--- src/rtl/hazard_unit_mc.sv ---
// hazard_unit_mc: hazard/stall controller beside the ID stage of the 5-stage MIPS core.
// Covers load-use interlock with configurable load distance, a mult/div HI/LO interlock
// driven by a busy counter, interrupt latching across stalls, and PC/IF/ID hold/flush steering.
// Optional feature macro: HAZARD_PERF_EN adds saturating stall/flush performance counters.
module hazard_unit_mc #(
  parameter int unsigned REG_W    = 5,
  parameter int unsigned PCSRC_W  = 3,
  parameter int unsigned LOAD_LAT = 1,
  parameter int unsigned MDU_LAT  = 32,
  parameter int unsigned CNT_W    = 6,
  parameter int unsigned PERF_W   = 32
) (
  input  logic               clk,
  input  logic               reset,
  input  logic [REG_W-1:0]   id_rs,
  input  logic [REG_W-1:0]   id_rt,
  input  logic               id_uses_rs,
  input  logic               id_uses_rt,
  input  logic               id_reads_hilo,
  input  logic               id_is_mdu,
  input  logic [PCSRC_W-1:0] id_pcsrc,
  input  logic               ex_memrd,
  input  logic [REG_W-1:0]   ex_rt,
  input  logic               mem_memrd,
  input  logic [REG_W-1:0]   mem_rt,
  input  logic [PCSRC_W-1:0] ex_pcsrc,
  input  logic               ex_alu_zero,
  input  logic               mdu_start,
  input  logic               undefine,
  input  logic               irq_valid,
  output logic               pc_hold,
  output logic               if_hold,
  output logic               if_flush,
  output logic               id_flush,
  output logic               mdu_busy,
`ifdef HAZARD_PERF_EN
  output logic [PERF_W-1:0]  perf_stall_cnt,
  output logic [PERF_W-1:0]  perf_flush_cnt,
`endif
  output logic               irq_ack
);

  localparam logic [PCSRC_W-1:0] PCSRC_BRANCH = PCSRC_W'(1);
  localparam logic [PCSRC_W-1:0] PCSRC_JUMP   = PCSRC_W'(2);
  localparam logic [PCSRC_W-1:0] PCSRC_JR     = PCSRC_W'(3);
  localparam logic [CNT_W-1:0]   CNT_LOAD     = CNT_W'(MDU_LAT);
  localparam logic               MDU_EN       = (MDU_LAT != 0);
  localparam logic               MEM_CHECK_EN = (LOAD_LAT == 2);

  logic [CNT_W-1:0] r_cnt;
  logic             r_irq_pending;

  logic w_dep_ex;
  logic w_dep_mem;
  logic w_load_stall;
  logic w_mdu_busy;
  logic w_mdu_stall;
  logic w_stall;
  logic w_redirect_ex;
  logic w_id_jump;
  logic w_irq_req;

  // Register dependencies of the ID instruction on in-flight loads ($zero never creates one).
  always_comb begin
    w_dep_ex  = ex_memrd &&
                ((id_uses_rs && (id_rs != '0) && (id_rs == ex_rt)) ||
                 (id_uses_rt && (id_rt != '0) && (id_rt == ex_rt)));
    w_dep_mem = MEM_CHECK_EN && mem_memrd &&
                ((id_uses_rs && (id_rs != '0) && (id_rs == mem_rt)) ||
                 (id_uses_rt && (id_rt != '0) && (id_rt == mem_rt)));
  end

  // Stall, redirect and interrupt request terms feeding the priority steering.
  always_comb begin
    w_load_stall  = w_dep_ex || w_dep_mem;
    w_mdu_busy    = (r_cnt != '0);
    w_mdu_stall   = w_mdu_busy && (id_reads_hilo || id_is_mdu);
    w_stall       = w_load_stall || w_mdu_stall;
    w_redirect_ex = ((ex_pcsrc == PCSRC_BRANCH) && ex_alu_zero) || undefine;
    w_id_jump     = (id_pcsrc == PCSRC_JUMP) || (id_pcsrc == PCSRC_JR);
    w_irq_req     = r_irq_pending || irq_valid;
  end

  // Priority steering: stall > EX redirect/exception > ID jump or irq service > idle; reset forces all low.
  always_comb begin
    pc_hold  = 1'b0;
    if_hold  = 1'b0;
    if_flush = 1'b0;
    id_flush = 1'b0;
    irq_ack  = 1'b0;
    mdu_busy = 1'b0;
    if (!reset) begin
      mdu_busy = w_mdu_busy;
      if (w_stall) begin
        pc_hold  = 1'b1;
        if_hold  = 1'b1;
        id_flush = 1'b1;
      end else if (w_redirect_ex) begin
        if_flush = 1'b1;
        id_flush = 1'b1;
      end else if (w_id_jump || w_irq_req) begin
        if_flush = 1'b1;
        irq_ack  = w_irq_req;
      end
    end
  end

  // Mult/div busy counter: (re)loads on start, counts down to zero and holds.
  always_ff @(posedge clk) begin
    if (reset) begin
      r_cnt <= '0;
    end else if (mdu_start && MDU_EN) begin
      r_cnt <= CNT_LOAD;
    end else if (r_cnt != '0) begin
      r_cnt <= r_cnt - CNT_W'(1);
    end
  end

  // Interrupt latch: holds a request until a cycle that can service it.
  always_ff @(posedge clk) begin
    if (reset) begin
      r_irq_pending <= 1'b0;
    end else if (irq_ack) begin
      r_irq_pending <= irq_valid;
    end else begin
      r_irq_pending <= r_irq_pending || irq_valid;
    end
  end

`ifdef HAZARD_PERF_EN
  logic [PERF_W-1:0] r_perf_stall;
  logic [PERF_W-1:0] r_perf_flush;

  // Saturating counts of PC-hold cycles and IF-flush cycles.
  always_ff @(posedge clk) begin
    if (reset) begin
      r_perf_stall <= '0;
      r_perf_flush <= '0;
    end else begin
      if (pc_hold && (r_perf_stall != '1)) begin
        r_perf_stall <= r_perf_stall + PERF_W'(1);
      end
      if (if_flush && (r_perf_flush != '1)) begin
        r_perf_flush <= r_perf_flush + PERF_W'(1);
      end
    end
  end

  assign perf_stall_cnt = r_perf_stall;
  assign perf_flush_cnt = r_perf_flush;
`endif

endmodule

--- config.mk ---
export PLATFORM = ihp-sg13g2
export DESIGN_NAME = hazard_unit_mc
export DESIGN_NICKNAME = d
export VERILOG_FILES = /design/src/rtl/hazard_unit_mc.sv
export SDC_FILE = /design/constraint.sdc
export NUM_CORES = 1
export LEC_CHECK = 0
export BUFFER_PORTS_ARGS = -buffer_cell sg13g2_buf_4
export CORE_AREA = 20 20 83 86
export DETAILED_ROUTE_END_ITERATION = 7
export DIE_AREA = 0 0 103 106
export PLACE_DENSITY_LB_ADDON = 0.05
export SYNTH_ARGS = -nofsm -noshare
export SYNTH_HDL_FRONTEND = slang
export SYNTH_SLANG_ARGS = --single-unit
--- constraint.sdc ---
create_clock -name clk -period 1.8 [get_ports clk]
set_input_delay 0 -clock clk [delete_from_list [all_inputs] [get_ports clk]]
set_output_delay 0 -clock clk [all_outputs]
set_load 0.1 [all_outputs]
==> impl_metrics.env, run 1 <==
export IMPL_avgSynthCellArea_um2=13.5
export IMPL_cts_made_buffers=3
export IMPL_powerDensity_mw_per_mm2=312
export IMPL_fin_setup_tns_ps=0
export IMPL_grt_usage_pct=3.66
export IMPL_grt_antenna_before_repair=0
export IMPL_cts_tree="built"
export IMPL_max_freq_mhz=768
export IMPL_core_area_mm2=0.00377
export IMPL_drive_gt1_share_pct=34.7
export IMPL_dieArea_mm2=0.0109
export IMPL_regArea_um2=343
export IMPL_postCtsSetupBuffers=0
export IMPL_finalHoldViolCount=0
export IMPL_dieHeight_um=106
export IMPL_setup_viol=0
export IMPL_switching_share_pct=31.1
export IMPL_drtIter0Drc=39
export IMPL_hp_start="mdu_start"
export IMPL_min_to="r_cnt[5]"
export IMPL_hold_path_class="in2reg"
export IMPL_slew_viol_final=0
export IMPL_layout_common_cells="buf_4, nor3_1, nor2_1, dfrbpq_1, tiehi"
export IMPL_clock_skew_ps=2.03
export IMPL_clockPowerShare_pct=15.2
export IMPL_combPwrFrac_pct=37.6
export IMPL_yosys_warnings=1
export IMPL_grt_overflow=0
export IMPL_endpoint_kind="primary output"
export IMPL_cp_required_ps=1800
export IMPL_cts_root_buffer="buf_2"
export IMPL_syn_area_um2=971
export IMPL_clk_pin_slew_worst_paths_ps=50
export IMPL_power_switching_mw=0.153
export IMPL_portBuffers=36
export IMPL_irDropWorstVdd_mv=2.00
export IMPL_ant_nets=0
export IMPL_taps=0
export IMPL_wl_metal3_um=1240
export IMPL_place_congestion=0.545
export IMPL_drv_fanout=0
export IMPL_rr_worst_depth=5
export IMPL_synth_cells=72
export IMPL_r2r_end="r_irq_pending"
export IMPL_layout_nets=157
export IMPL_drt_wl_total_um=2720
export IMPL_placementRows=16
export IMPL_antenna_cells=0
export IMPL_critPathKind="reg2out"
export IMPL_cellInternalPower_mw=0.339
export IMPL_holdPathStages=3
export IMPL_p_leak_nw=146
export IMPL_htree_levels=1
export IMPL_finalCritPeriodShare_pct=72.4
export IMPL_worstMarginPinSlew_ps=158
export IMPL_num_vias=594
export IMPL_startpoint_type="flop"
export IMPL_period_needed_ps=1300
export IMPL_ys_seq_area_share_pct=35.3
export IMPL_route_metal4_wl_um=18
export IMPL_fin_util_pct=41.8
export IMPL_drt_wirelength_per_cell_um=23.1
export IMPL_grt_max_degree=7
export IMPL_clock_sinks=7
export IMPL_reg2reg_slack_ps=860
export IMPL_initial_core_util_pct=25.7
export IMPL_ys_types=20
export IMPL_maxCapViolations=0
export IMPL_multi_input_area_um2=586
export IMPL_status="finished clean"
export IMPL_slew_headroom_pct=93.7
export IMPL_reg2reg_from="r_cnt[0]"
export IMPL_arrival_ps=1300
export IMPL_grt_pass1_wl_um=4180
export IMPL_ios=44
export IMPL_syn_to_final_growth_pct=62.6
export IMPL_clock_latency_ps=160
export IMPL_drcViolationCount=0
export IMPL_p_seq_share_pct=47.2
export IMPL_worstPathMaxFanout=6
export IMPL_fp_dieW_um=103
export IMPL_rsz0062_at_grt="false"
export IMPL_wl_metal2_um=1470
export IMPL_cts_buffer_depth=2
export IMPL_drtPass1Iterations=3
export IMPL_grt_pass1_vias=671
export IMPL_fillers=252
export IMPL_hpwlAfterDp_um=2360
export IMPL_final_common_cell="buf_4"
export IMPL_synth_seq_cells=7
export IMPL_via_per_inst=5.03
[stage by stage]
step	area (µm²)	setup WS, ps	std cells	hold slack, ps	power (mW)
finish	1580	498	118	18.8	0.493
global route	1580	402	118	25.7	0.514
CTS	1580	476	118	22.5	0.497
detailed placement	1530	666	113	147	0.421
global placement	1530	682	113	146	0.419
floorplan	1010	158	78	52.7	0.348
[layout make-up]
type	count	area share, %
Multi-Input combinational cell	58	37.1
Timing Repair Buffer	37	34.1
Sequential cell	7	21.7
Tie cell	7	3.22
Clock buffer	3	1.72
Inverter	5	1.72
Clock inverter	1	0.345
[routing by layer]
metal   GRT usage, %  up-vias  share of wire [%]
Metal1             -      338                  -
Metal2          9.66      252                 54
Metal3          5.53        4                 45
Metal4        0.0920        0               0.66
Metal5             0        -                  0
[cells in the mapped netlist]
master / instances / area [µm²]
a21oi_1: 6 / 54.4
and2_1: 2 / 18.1
and2_2: 1 / 10.9
and4_1: 2 / 29.0
buf_1: 1 / 7.26
dfrbpq_1: 7 / 343
inv_1: 5 / 27.2
nand2_1: 1 / 7.26
nand2b_1: 5 / 45.4
nand3_1: 4 / 36.3
nor2_1: 7 / 50.8
nor2b_1: 1 / 9.07
nor3_1: 10 / 90.7
nor3_2: 1 / 16.3
nor4_1: 3 / 32.7
o21ai_1: 5 / 45.4
or2_1: 1 / 9.07
tiehi: 1 / 7.26
xnor2_1: 3 / 43.5
xor2_1: 6 / 87.1
[kinds of logic after synthesis]
| kind of cell | after synthesis | share of synthesized area, % |
|---|---|---|
| DFF | 7 | 35.3 |
| and+or+nand+nor | 38 | 36.6 |
| AOI/OAI and AO/OA | 11 | 10.3 |
| buffers and inverters | 6 | 3.55 |
| other | 1 | 0.748 |
| xor gates and xnor gates | 9 | 13.5 |
[critical path, stage by stage, from the launching register on]
cell      delay [ps]
dfrbpq_1         230
nor3_2           170
and2_2           180
or2_1             90
nand3_1          140
nor3_1           140
buf_4            200
[worst max-delay path by stage]
stage,start,end,cells past startpoint
floorplan,r_cnt[0],irq_ack,5
global placement,r_cnt[0],irq_ack,6
detailed placement,r_cnt[0],irq_ack,6
CTS,r_cnt[0],irq_ack,6
global route,r_cnt[0],if_flush,6
finish,r_cnt[0],if_flush,6
[power by group through the flow]
stage / Sequential (mW) / Clock, mW / Combinational [mW]
after detailed placement: 0.236 / 0 / 0.185
after global placement: 0.235 / 0 / 0.184
after global routing: 0.234 / 0.0822 / 0.198
after floorplan: 0.234 / 0 / 0.115
final: 0.233 / 0.0752 / 0.185
after CTS: 0.233 / 0.0773 / 0.187
[registers in the layout, indices dropped and copies added, names as in the netlist]
name	cells
r_cnt	6
r_irq_pending	1
[repair_timing]
action / in CTS / in global routing
hold buffers: 1 / 0
hold endpoints to repair: 1 / 0
resized for setup: 0 / 0
Power figures use the tool's default switching activity.
==> run 2: changes to the inputs <==
ABC_AREA = 1   (was default)
clock period = 1.2 ns   (was 1.8 ns; I/O delays follow)
==> run 2 against run 1 <==
Against the previous run: utilization rose by 5.4 points; sequential share of layout area down 2.2 points; synthesized area grew 8.8%; clock power is 40% higher; final cell count increased by 19%; synthesized cell count grew 22%; total power rose by 80%.
==> impl_metrics.env, run 2 <==
export IMPL_synth_simple_area_share_pct=39.7
export IMPL_switching_share_pct=33.0
export IMPL_powerDensity_mw_per_mm2=497
export IMPL_portBuffers=36
export IMPL_clock_skew_ps=0.584
export IMPL_route_metal4_wl_um=0
export IMPL_top_regs="r_cnt x6, r_irq_pending x1"
export IMPL_grt_pass1_vias=708
export IMPL_clock_latency_ps=150
export IMPL_pre_cts_slack_ps=98.0
export IMPL_wl_metal2_um=1630
export IMPL_layout_common_cells="buf_4, nand2_1, inv_1"
export IMPL_worstMarginPinSlew_ps=171
export IMPL_status="finished clean"
export IMPL_regMostFlops="r_cnt"
export IMPL_synth_comb_area_leader="simple AND/OR/NAND/NOR gates"
export IMPL_hold_worst_slack_ps=32.9
export IMPL_rsz0062_at_grt="true"
export IMPL_power_switching_mw=0.292
export IMPL_synth_ff_type="dfrbpq_1"
export IMPL_startpoint_type="flop"
export IMPL_final_common_cell="buf_4"
export IMPL_num_vias=622
export IMPL_syn_to_final_growth_pct=68.7
export IMPL_cp_required_ps=1200
export IMPL_drive_gt1_share_pct=34.8
export IMPL_grt_antenna_before_repair=0
export IMPL_placementRows=16
export IMPL_layout_nets=180
export IMPL_dieArea_mm2=0.0109
export IMPL_drv_fanout=0
export IMPL_htree_levels=1
export IMPL_finalPower_mw=0.885
export IMPL_slew_viol_final=0
export IMPL_synth_xor_area_share_pct=13.7
export IMPL_irDropWorstVdd_mv=5.57
export IMPL_setup_viol=0
export IMPL_grt_pass1_wl_um=4420
export IMPL_drcViolationCount=0
export IMPL_grt_overflow=0
export IMPL_yosysTopAreaCell="dfrbpq_1"
export IMPL_ios=44
export IMPL_cts_buffer_depth=2
export IMPL_yosys_warnings=1
export IMPL_synth_compound_area_share_pct=6.01
export IMPL_dieHeight_um=106
export IMPL_cts_root_buffer="buf_2"
export IMPL_clk_pin_slew_worst_paths_ps=50
export IMPL_synth_cells=88
export IMPL_drt_wl_total_um=2750
export IMPL_p_seq_share_pct=41.7
export IMPL_p_leak_nw=138
export IMPL_combPwrFrac_pct=46.5
export IMPL_worstPathMaxFanout=3
export IMPL_post_route_worst_setup_slack_ps=63.9
export IMPL_synth_commonest_cells="nand2_1, inv_1, nor2_1, dfrbpq_1, xnor2_1"
export IMPL_grt_usage_pct=3.80
export IMPL_yosysMostFrequentCell="nand2_1"
export IMPL_synth_mux_area_share_pct=0
export IMPL_highest_layer="Metal3"
export IMPL_cts_made_buffers=3
export IMPL_endpoint_kind="primary output"
export IMPL_synth_seq_cells=7
export IMPL_place_congestion=0.530
export IMPL_synth_top_cell_area_share_pct=32.5
export IMPL_drt_wirelength_per_cell_um=19.5
export IMPL_clock_sinks=7
export IMPL_drtIter0Drc=19
export IMPL_dpl_cell_area_mm2=0.00163
export IMPL_clockPowerShare_pct=11.8
export IMPL_reg2reg_slack_ps=210
export IMPL_fillers=233
export IMPL_avgSynthCellArea_um2=12.0
export IMPL_ant_nets=0
export IMPL_period_needed_ps=1140
export IMPL_via_per_inst=4.41
export IMPL_arrival_ps=1140
export IMPL_taps=0
export IMPL_hold_path_class="in2reg"
export IMPL_syn_area_mm2=0.00106
export IMPL_hpwlAfterDp_um=2390
export IMPL_ys_seq_area_share_pct=32.5
export IMPL_largest_reg_flops=6
export IMPL_core_area_mm2=0.00377
export IMPL_max_freq_mhz=880
export IMPL_grt_max_degree=7
export IMPL_slew_headroom_pct=93.2
export IMPL_finalHoldViolCount=0
export IMPL_wl_metal3_um=1120
export IMPL_initial_core_util_pct=28.0
export IMPL_ys_types=19
export IMPL_maxCapViolations=0
export IMPL_stdcell_area_mm2=0.00178
export IMPL_cellInternalPower_mw=0.593
export IMPL_finalCritPeriodShare_pct=94.7
export IMPL_antenna_cells=0
export IMPL_fp_dieW_um=103
export IMPL_placed_cells=129
export IMPL_cts_tree="built"
export IMPL_synth_area_leaders="dfrbpq_1, nand2_1, xnor2_1"
export IMPL_critPathKind="reg2out"
export IMPL_finalNonFillerCells=141
export IMPL_drtPass1Iterations=4
==> run 2: logic make-up after synthesis <==
| kind of cell | after synthesis |
|---|---|
| AND/OR/NAND/NOR | 49 |
| XOR/XNOR | 10 |
| buffers and inverters | 14 |
| flip-flops | 7 |
| other | 1 |
| AO/OA/AOI/OAI | 7 |
==> run 2: what timing repair did <==
item                                   4_1_cts  5_1_grt
setup buffers                                3        4
endpoints found under the hold margin        1        0
pin swaps                                    3        3
hold buffers                                 1        0
setup endpoints to repair                    2        5
cloned                                       0        0
gates resized for setup                      2        6
==> run 2: final cells by class <==
| class | instances | area [µm²] | area share, % |
|---|---|---|---|
| multi-input cells | 66 | 644 | 36.2 |
| repair buffers | 44 | 635 | 35.6 |
| flip-flops and latches | 7 | 348 | 19.6 |
| inverters | 13 | 70.8 | 3.97 |
| tie cells | 7 | 50.8 | 2.85 |
| clock buffers | 3 | 27.2 | 1.53 |
| clock inverters | 1 | 5.44 | 0.305 |
==> run 2: stage by stage <==
stage,utilization (%),TNS (ps)
after CTS,45.6,0
final,47.2,0
after global placement,43.2,0
after detailed placement,43.2,0
after global routing,47.2,-153
after floorplan,-,-56.4
==> run 2: final timing paths <==
path	depth (start not counted)	from	end
setup reg to reg	8	r_cnt[0]	r_irq_pending
setup / recovery	8	r_cnt[0]	id_flush
hold reg to reg	1	r_cnt[0]	r_cnt[0]
hold / removal	3	mdu_start	r_cnt[5]
==> run 2: worst max-delay path, cell delays in order, from the launching register on <==
cell      delay (ps)
dfrbpq_2         200
nor3_2           110
nand2b_2          70
nor2_2            60
nand2b_2          50
o21ai_1           60
nand3_1          190
and2_1           130
buf_8            110
==> run 2: power groups by stage <==
stage,clock network (mW),logic [mW],registers [mW]
floorplan,0,0.240,0.368
global placement,0,0.356,0.371
detailed placement,0,0.357,0.372
CTS,0.109,0.379,0.368
global route,0.120,0.441,0.371
finish,0.105,0.412,0.369
==> run 2: metal layers <==
metal / GRT usage (%) / vias to the layer above
Metal5: 0 / -
Metal3: 5.73 / 0
Metal2: 10.1 / 247
Metal4: 0 / 0
Metal1: - / 375
==> run 3: changes to the inputs <==
ABC_AREA = default   (was 1)
clock period = 1 ns   (was 1.2 ns; I/O delays follow)
==> run 3 against run 2 <==
Against the previous run: clock power increased by 21%; sequential power increased by 14%; final cell count decreased by 11%; highest routed layer is now Metal4; register-to-register slack got worse by 100 ps; worst hold slack got worse by 0.89 ps; first-iteration DRC count increased by 74%; the run now ends with negative setup slack unresolved; critical path type unchanged.
==> impl_metrics.env, run 3 (same netlist as run 1, synthesis figures left out) <==
export IMPL_fp_dieW_um=103
export IMPL_rsz0062_at_grt="true"
export IMPL_stdcell_area_mm2=0.00172
export IMPL_top_regs="r_cnt x6, r_irq_pending x1"
export IMPL_violations="negative setup slack"
export IMPL_finalHoldViolCount=0
export IMPL_layout_nets=164
export IMPL_crit_buf_inv=1
export IMPL_max_freq_mhz=938
export IMPL_irDropWorstVdd_mv=2.17
export IMPL_critPathKind="reg2out"
export IMPL_core_area_mm2=0.00377
export IMPL_cp_required_ps=1000
export IMPL_postCtsSetupBuffers=0
export IMPL_status="finished with violations"
export IMPL_globalRoutemetal4Util_pct=0
export IMPL_via_per_inst=4.95
export IMPL_ant_nets=0
export IMPL_cts_made_buffers=3
export IMPL_hold_worst_slack_ps=32.0
export IMPL_post_route_worst_setup_slack_ps=-66.1
export IMPL_slew_viol_final=0
export IMPL_final_common_cell="buf_4"
export IMPL_layout_common_cells="buf_4, nor3_1, tiehi"
export IMPL_drt_wl_total_um=2630
export IMPL_worstMarginPinSlew_ps=175
export IMPL_clock_skew_ps=1.19
export IMPL_slew_headroom_pct=93.0
export IMPL_grt_pass1_vias=688
export IMPL_p_leak_nw=144
export IMPL_drv_fanout=0
export IMPL_pre_cts_slack_ps=40.7
export IMPL_gr_max_usage_layer="Metal2"
export IMPL_maxCapViolations=0
export IMPL_grt_antenna_before_repair=0
export IMPL_ios=44
export IMPL_max_stage_delay_ps=190
export IMPL_worstPathMaxFanout=3
export IMPL_crit_slowest_cell="dfrbpq_2"
export IMPL_hpwlAfterDp_um=2330
export IMPL_grt_max_degree=6
export IMPL_num_vias=619
export IMPL_fin_setup_tns_ps=-201
export IMPL_syn_to_final_growth_pct=77.0
export IMPL_placementRows=16
export IMPL_powerDensity_mw_per_mm2=542
export IMPL_reg2reg_slack_ps=110
export IMPL_gr_usage_metal2_pct=8.23
export IMPL_dieArea_mm2=0.0109
export IMPL_startpoint_type="flop"
export IMPL_grt_usage_pct=3.56
export IMPL_cp_top_family="simple AND/OR/NAND/NOR gates"
export IMPL_place_congestion=0.559
export IMPL_initial_core_util_pct=25.7
export IMPL_taps=0
export IMPL_hold_path_class="in2reg"
export IMPL_dpl_cell_area_mm2=0.00160
export IMPL_hp_start="mdu_start"
export IMPL_cts_root_buffer="buf_2"
export IMPL_setup_viol=4
export IMPL_grt_pass1_wl_um=4130
export IMPL_htree_levels=1
export IMPL_largest_reg_flops=6
export IMPL_grtUsagemetal3_pct=6.29
export IMPL_drive_gt1_share_pct=42.4
export IMPL_grt_overflow=0
export IMPL_drcViolationCount=0
export IMPL_drtPass1Iterations=4
export IMPL_antenna_cells=0
export IMPL_endpoint_kind="primary output"
export IMPL_reg2reg_from="r_cnt[0]"
export IMPL_drt_wirelength_per_cell_um=21.0
export IMPL_regMostFlops="r_cnt"
export IMPL_drtIter0Drc=33
export IMPL_finalCritPeriodShare_pct=107
export IMPL_critPathLaunch="r_cnt[0]"
export IMPL_critPathMostFrequentCell="nor3_2"
export IMPL_clock_latency_ps=150
export IMPL_dieHeight_um=106
export IMPL_period_needed_ps=1070
export IMPL_clk_pin_slew_worst_paths_ps=50
export IMPL_cts_tree="built"
export IMPL_portBuffers=36
export IMPL_arrival_ps=1070
export IMPL_cts_buffer_depth=2
export IMPL_path_cells="nor3_2 -> and2_2 -> or2_1 -> nand3_1 -> nor3_2 -> buf_8"
export IMPL_clock_sinks=7
export IMPL_fin_util_pct=45.5
==> run 3: changes by cell type in the layout (fill, tap and decap cells not counted), sizes merged, moves of 2 or more <==
cell,change
nor2,-4
xnor2,-4
nor2b,-4
nand2b,+2
and2,+2
xor2,+3
nor3,+4
inv,-8
nor4,+2
and4,+2
o21ai,+3
nand2,-15
==> run 3: power by group <==
group	internal (mW)	switching, mW
Clock	0.0622	0.0648
Combinational	0.180	0.206
Sequential	0.410	0.00867
==> run 3: worst reg2reg max path: stages, from the launching register on <==
cell and delay (ps):
dfrbpq_2 190, nor3_2 110, and2_2 130, buf_2 100, nor2_1 60, nor3_1 110, a21oi_1 80
==> run 3: layer usage <==
metal / wire (µm) / part of all wire, %
Metal2: 1270 / 48
Metal3: 1320 / 50
Metal4: 37 / 1.4
Metal5: 0 / 0
==> run 3: final cells by class <==
cell class                 count  area (µm²)
fill                         229        2060
timing repair buffer          44         637
multi-input combinational     58         619
sequential                     7         352
tie                            7        50.8
clock buffer                   3        27.2
inverter                       5        27.2
clock inverter                 1        5.44
==> run 3: path summary, 6_finish.rpt <==
| path | depth (start not counted) | endpoint |
|---|---|---|
| worst min-delay path | 3 | r_cnt[5] |
| worst max-delay path | 6 | if_flush |
| worst min register to register | 2 | r_cnt[2] |
| worst max register to register | 6 | r_irq_pending |
==> run 3: repair_timing <==
| item | 4_1_cts | 5_1_grt |
|---|---|---|
| setup endpoints to repair | 5 | 6 |
| endpoints found under the hold margin | 1 | 0 |
| pin swaps | 5 | 2 |
| hold buffers | 1 | 0 |
| resized for setup | 5 | 7 |
==> run 3: stage by stage <==
step           std cells  total power [mW]
2_1_floorplan         78             0.635
3_3_place_gp         120             0.776
3_5_place_dp         120             0.776
4_1_cts              125             0.921
5_1_grt              125             0.973
6_report             125             0.932
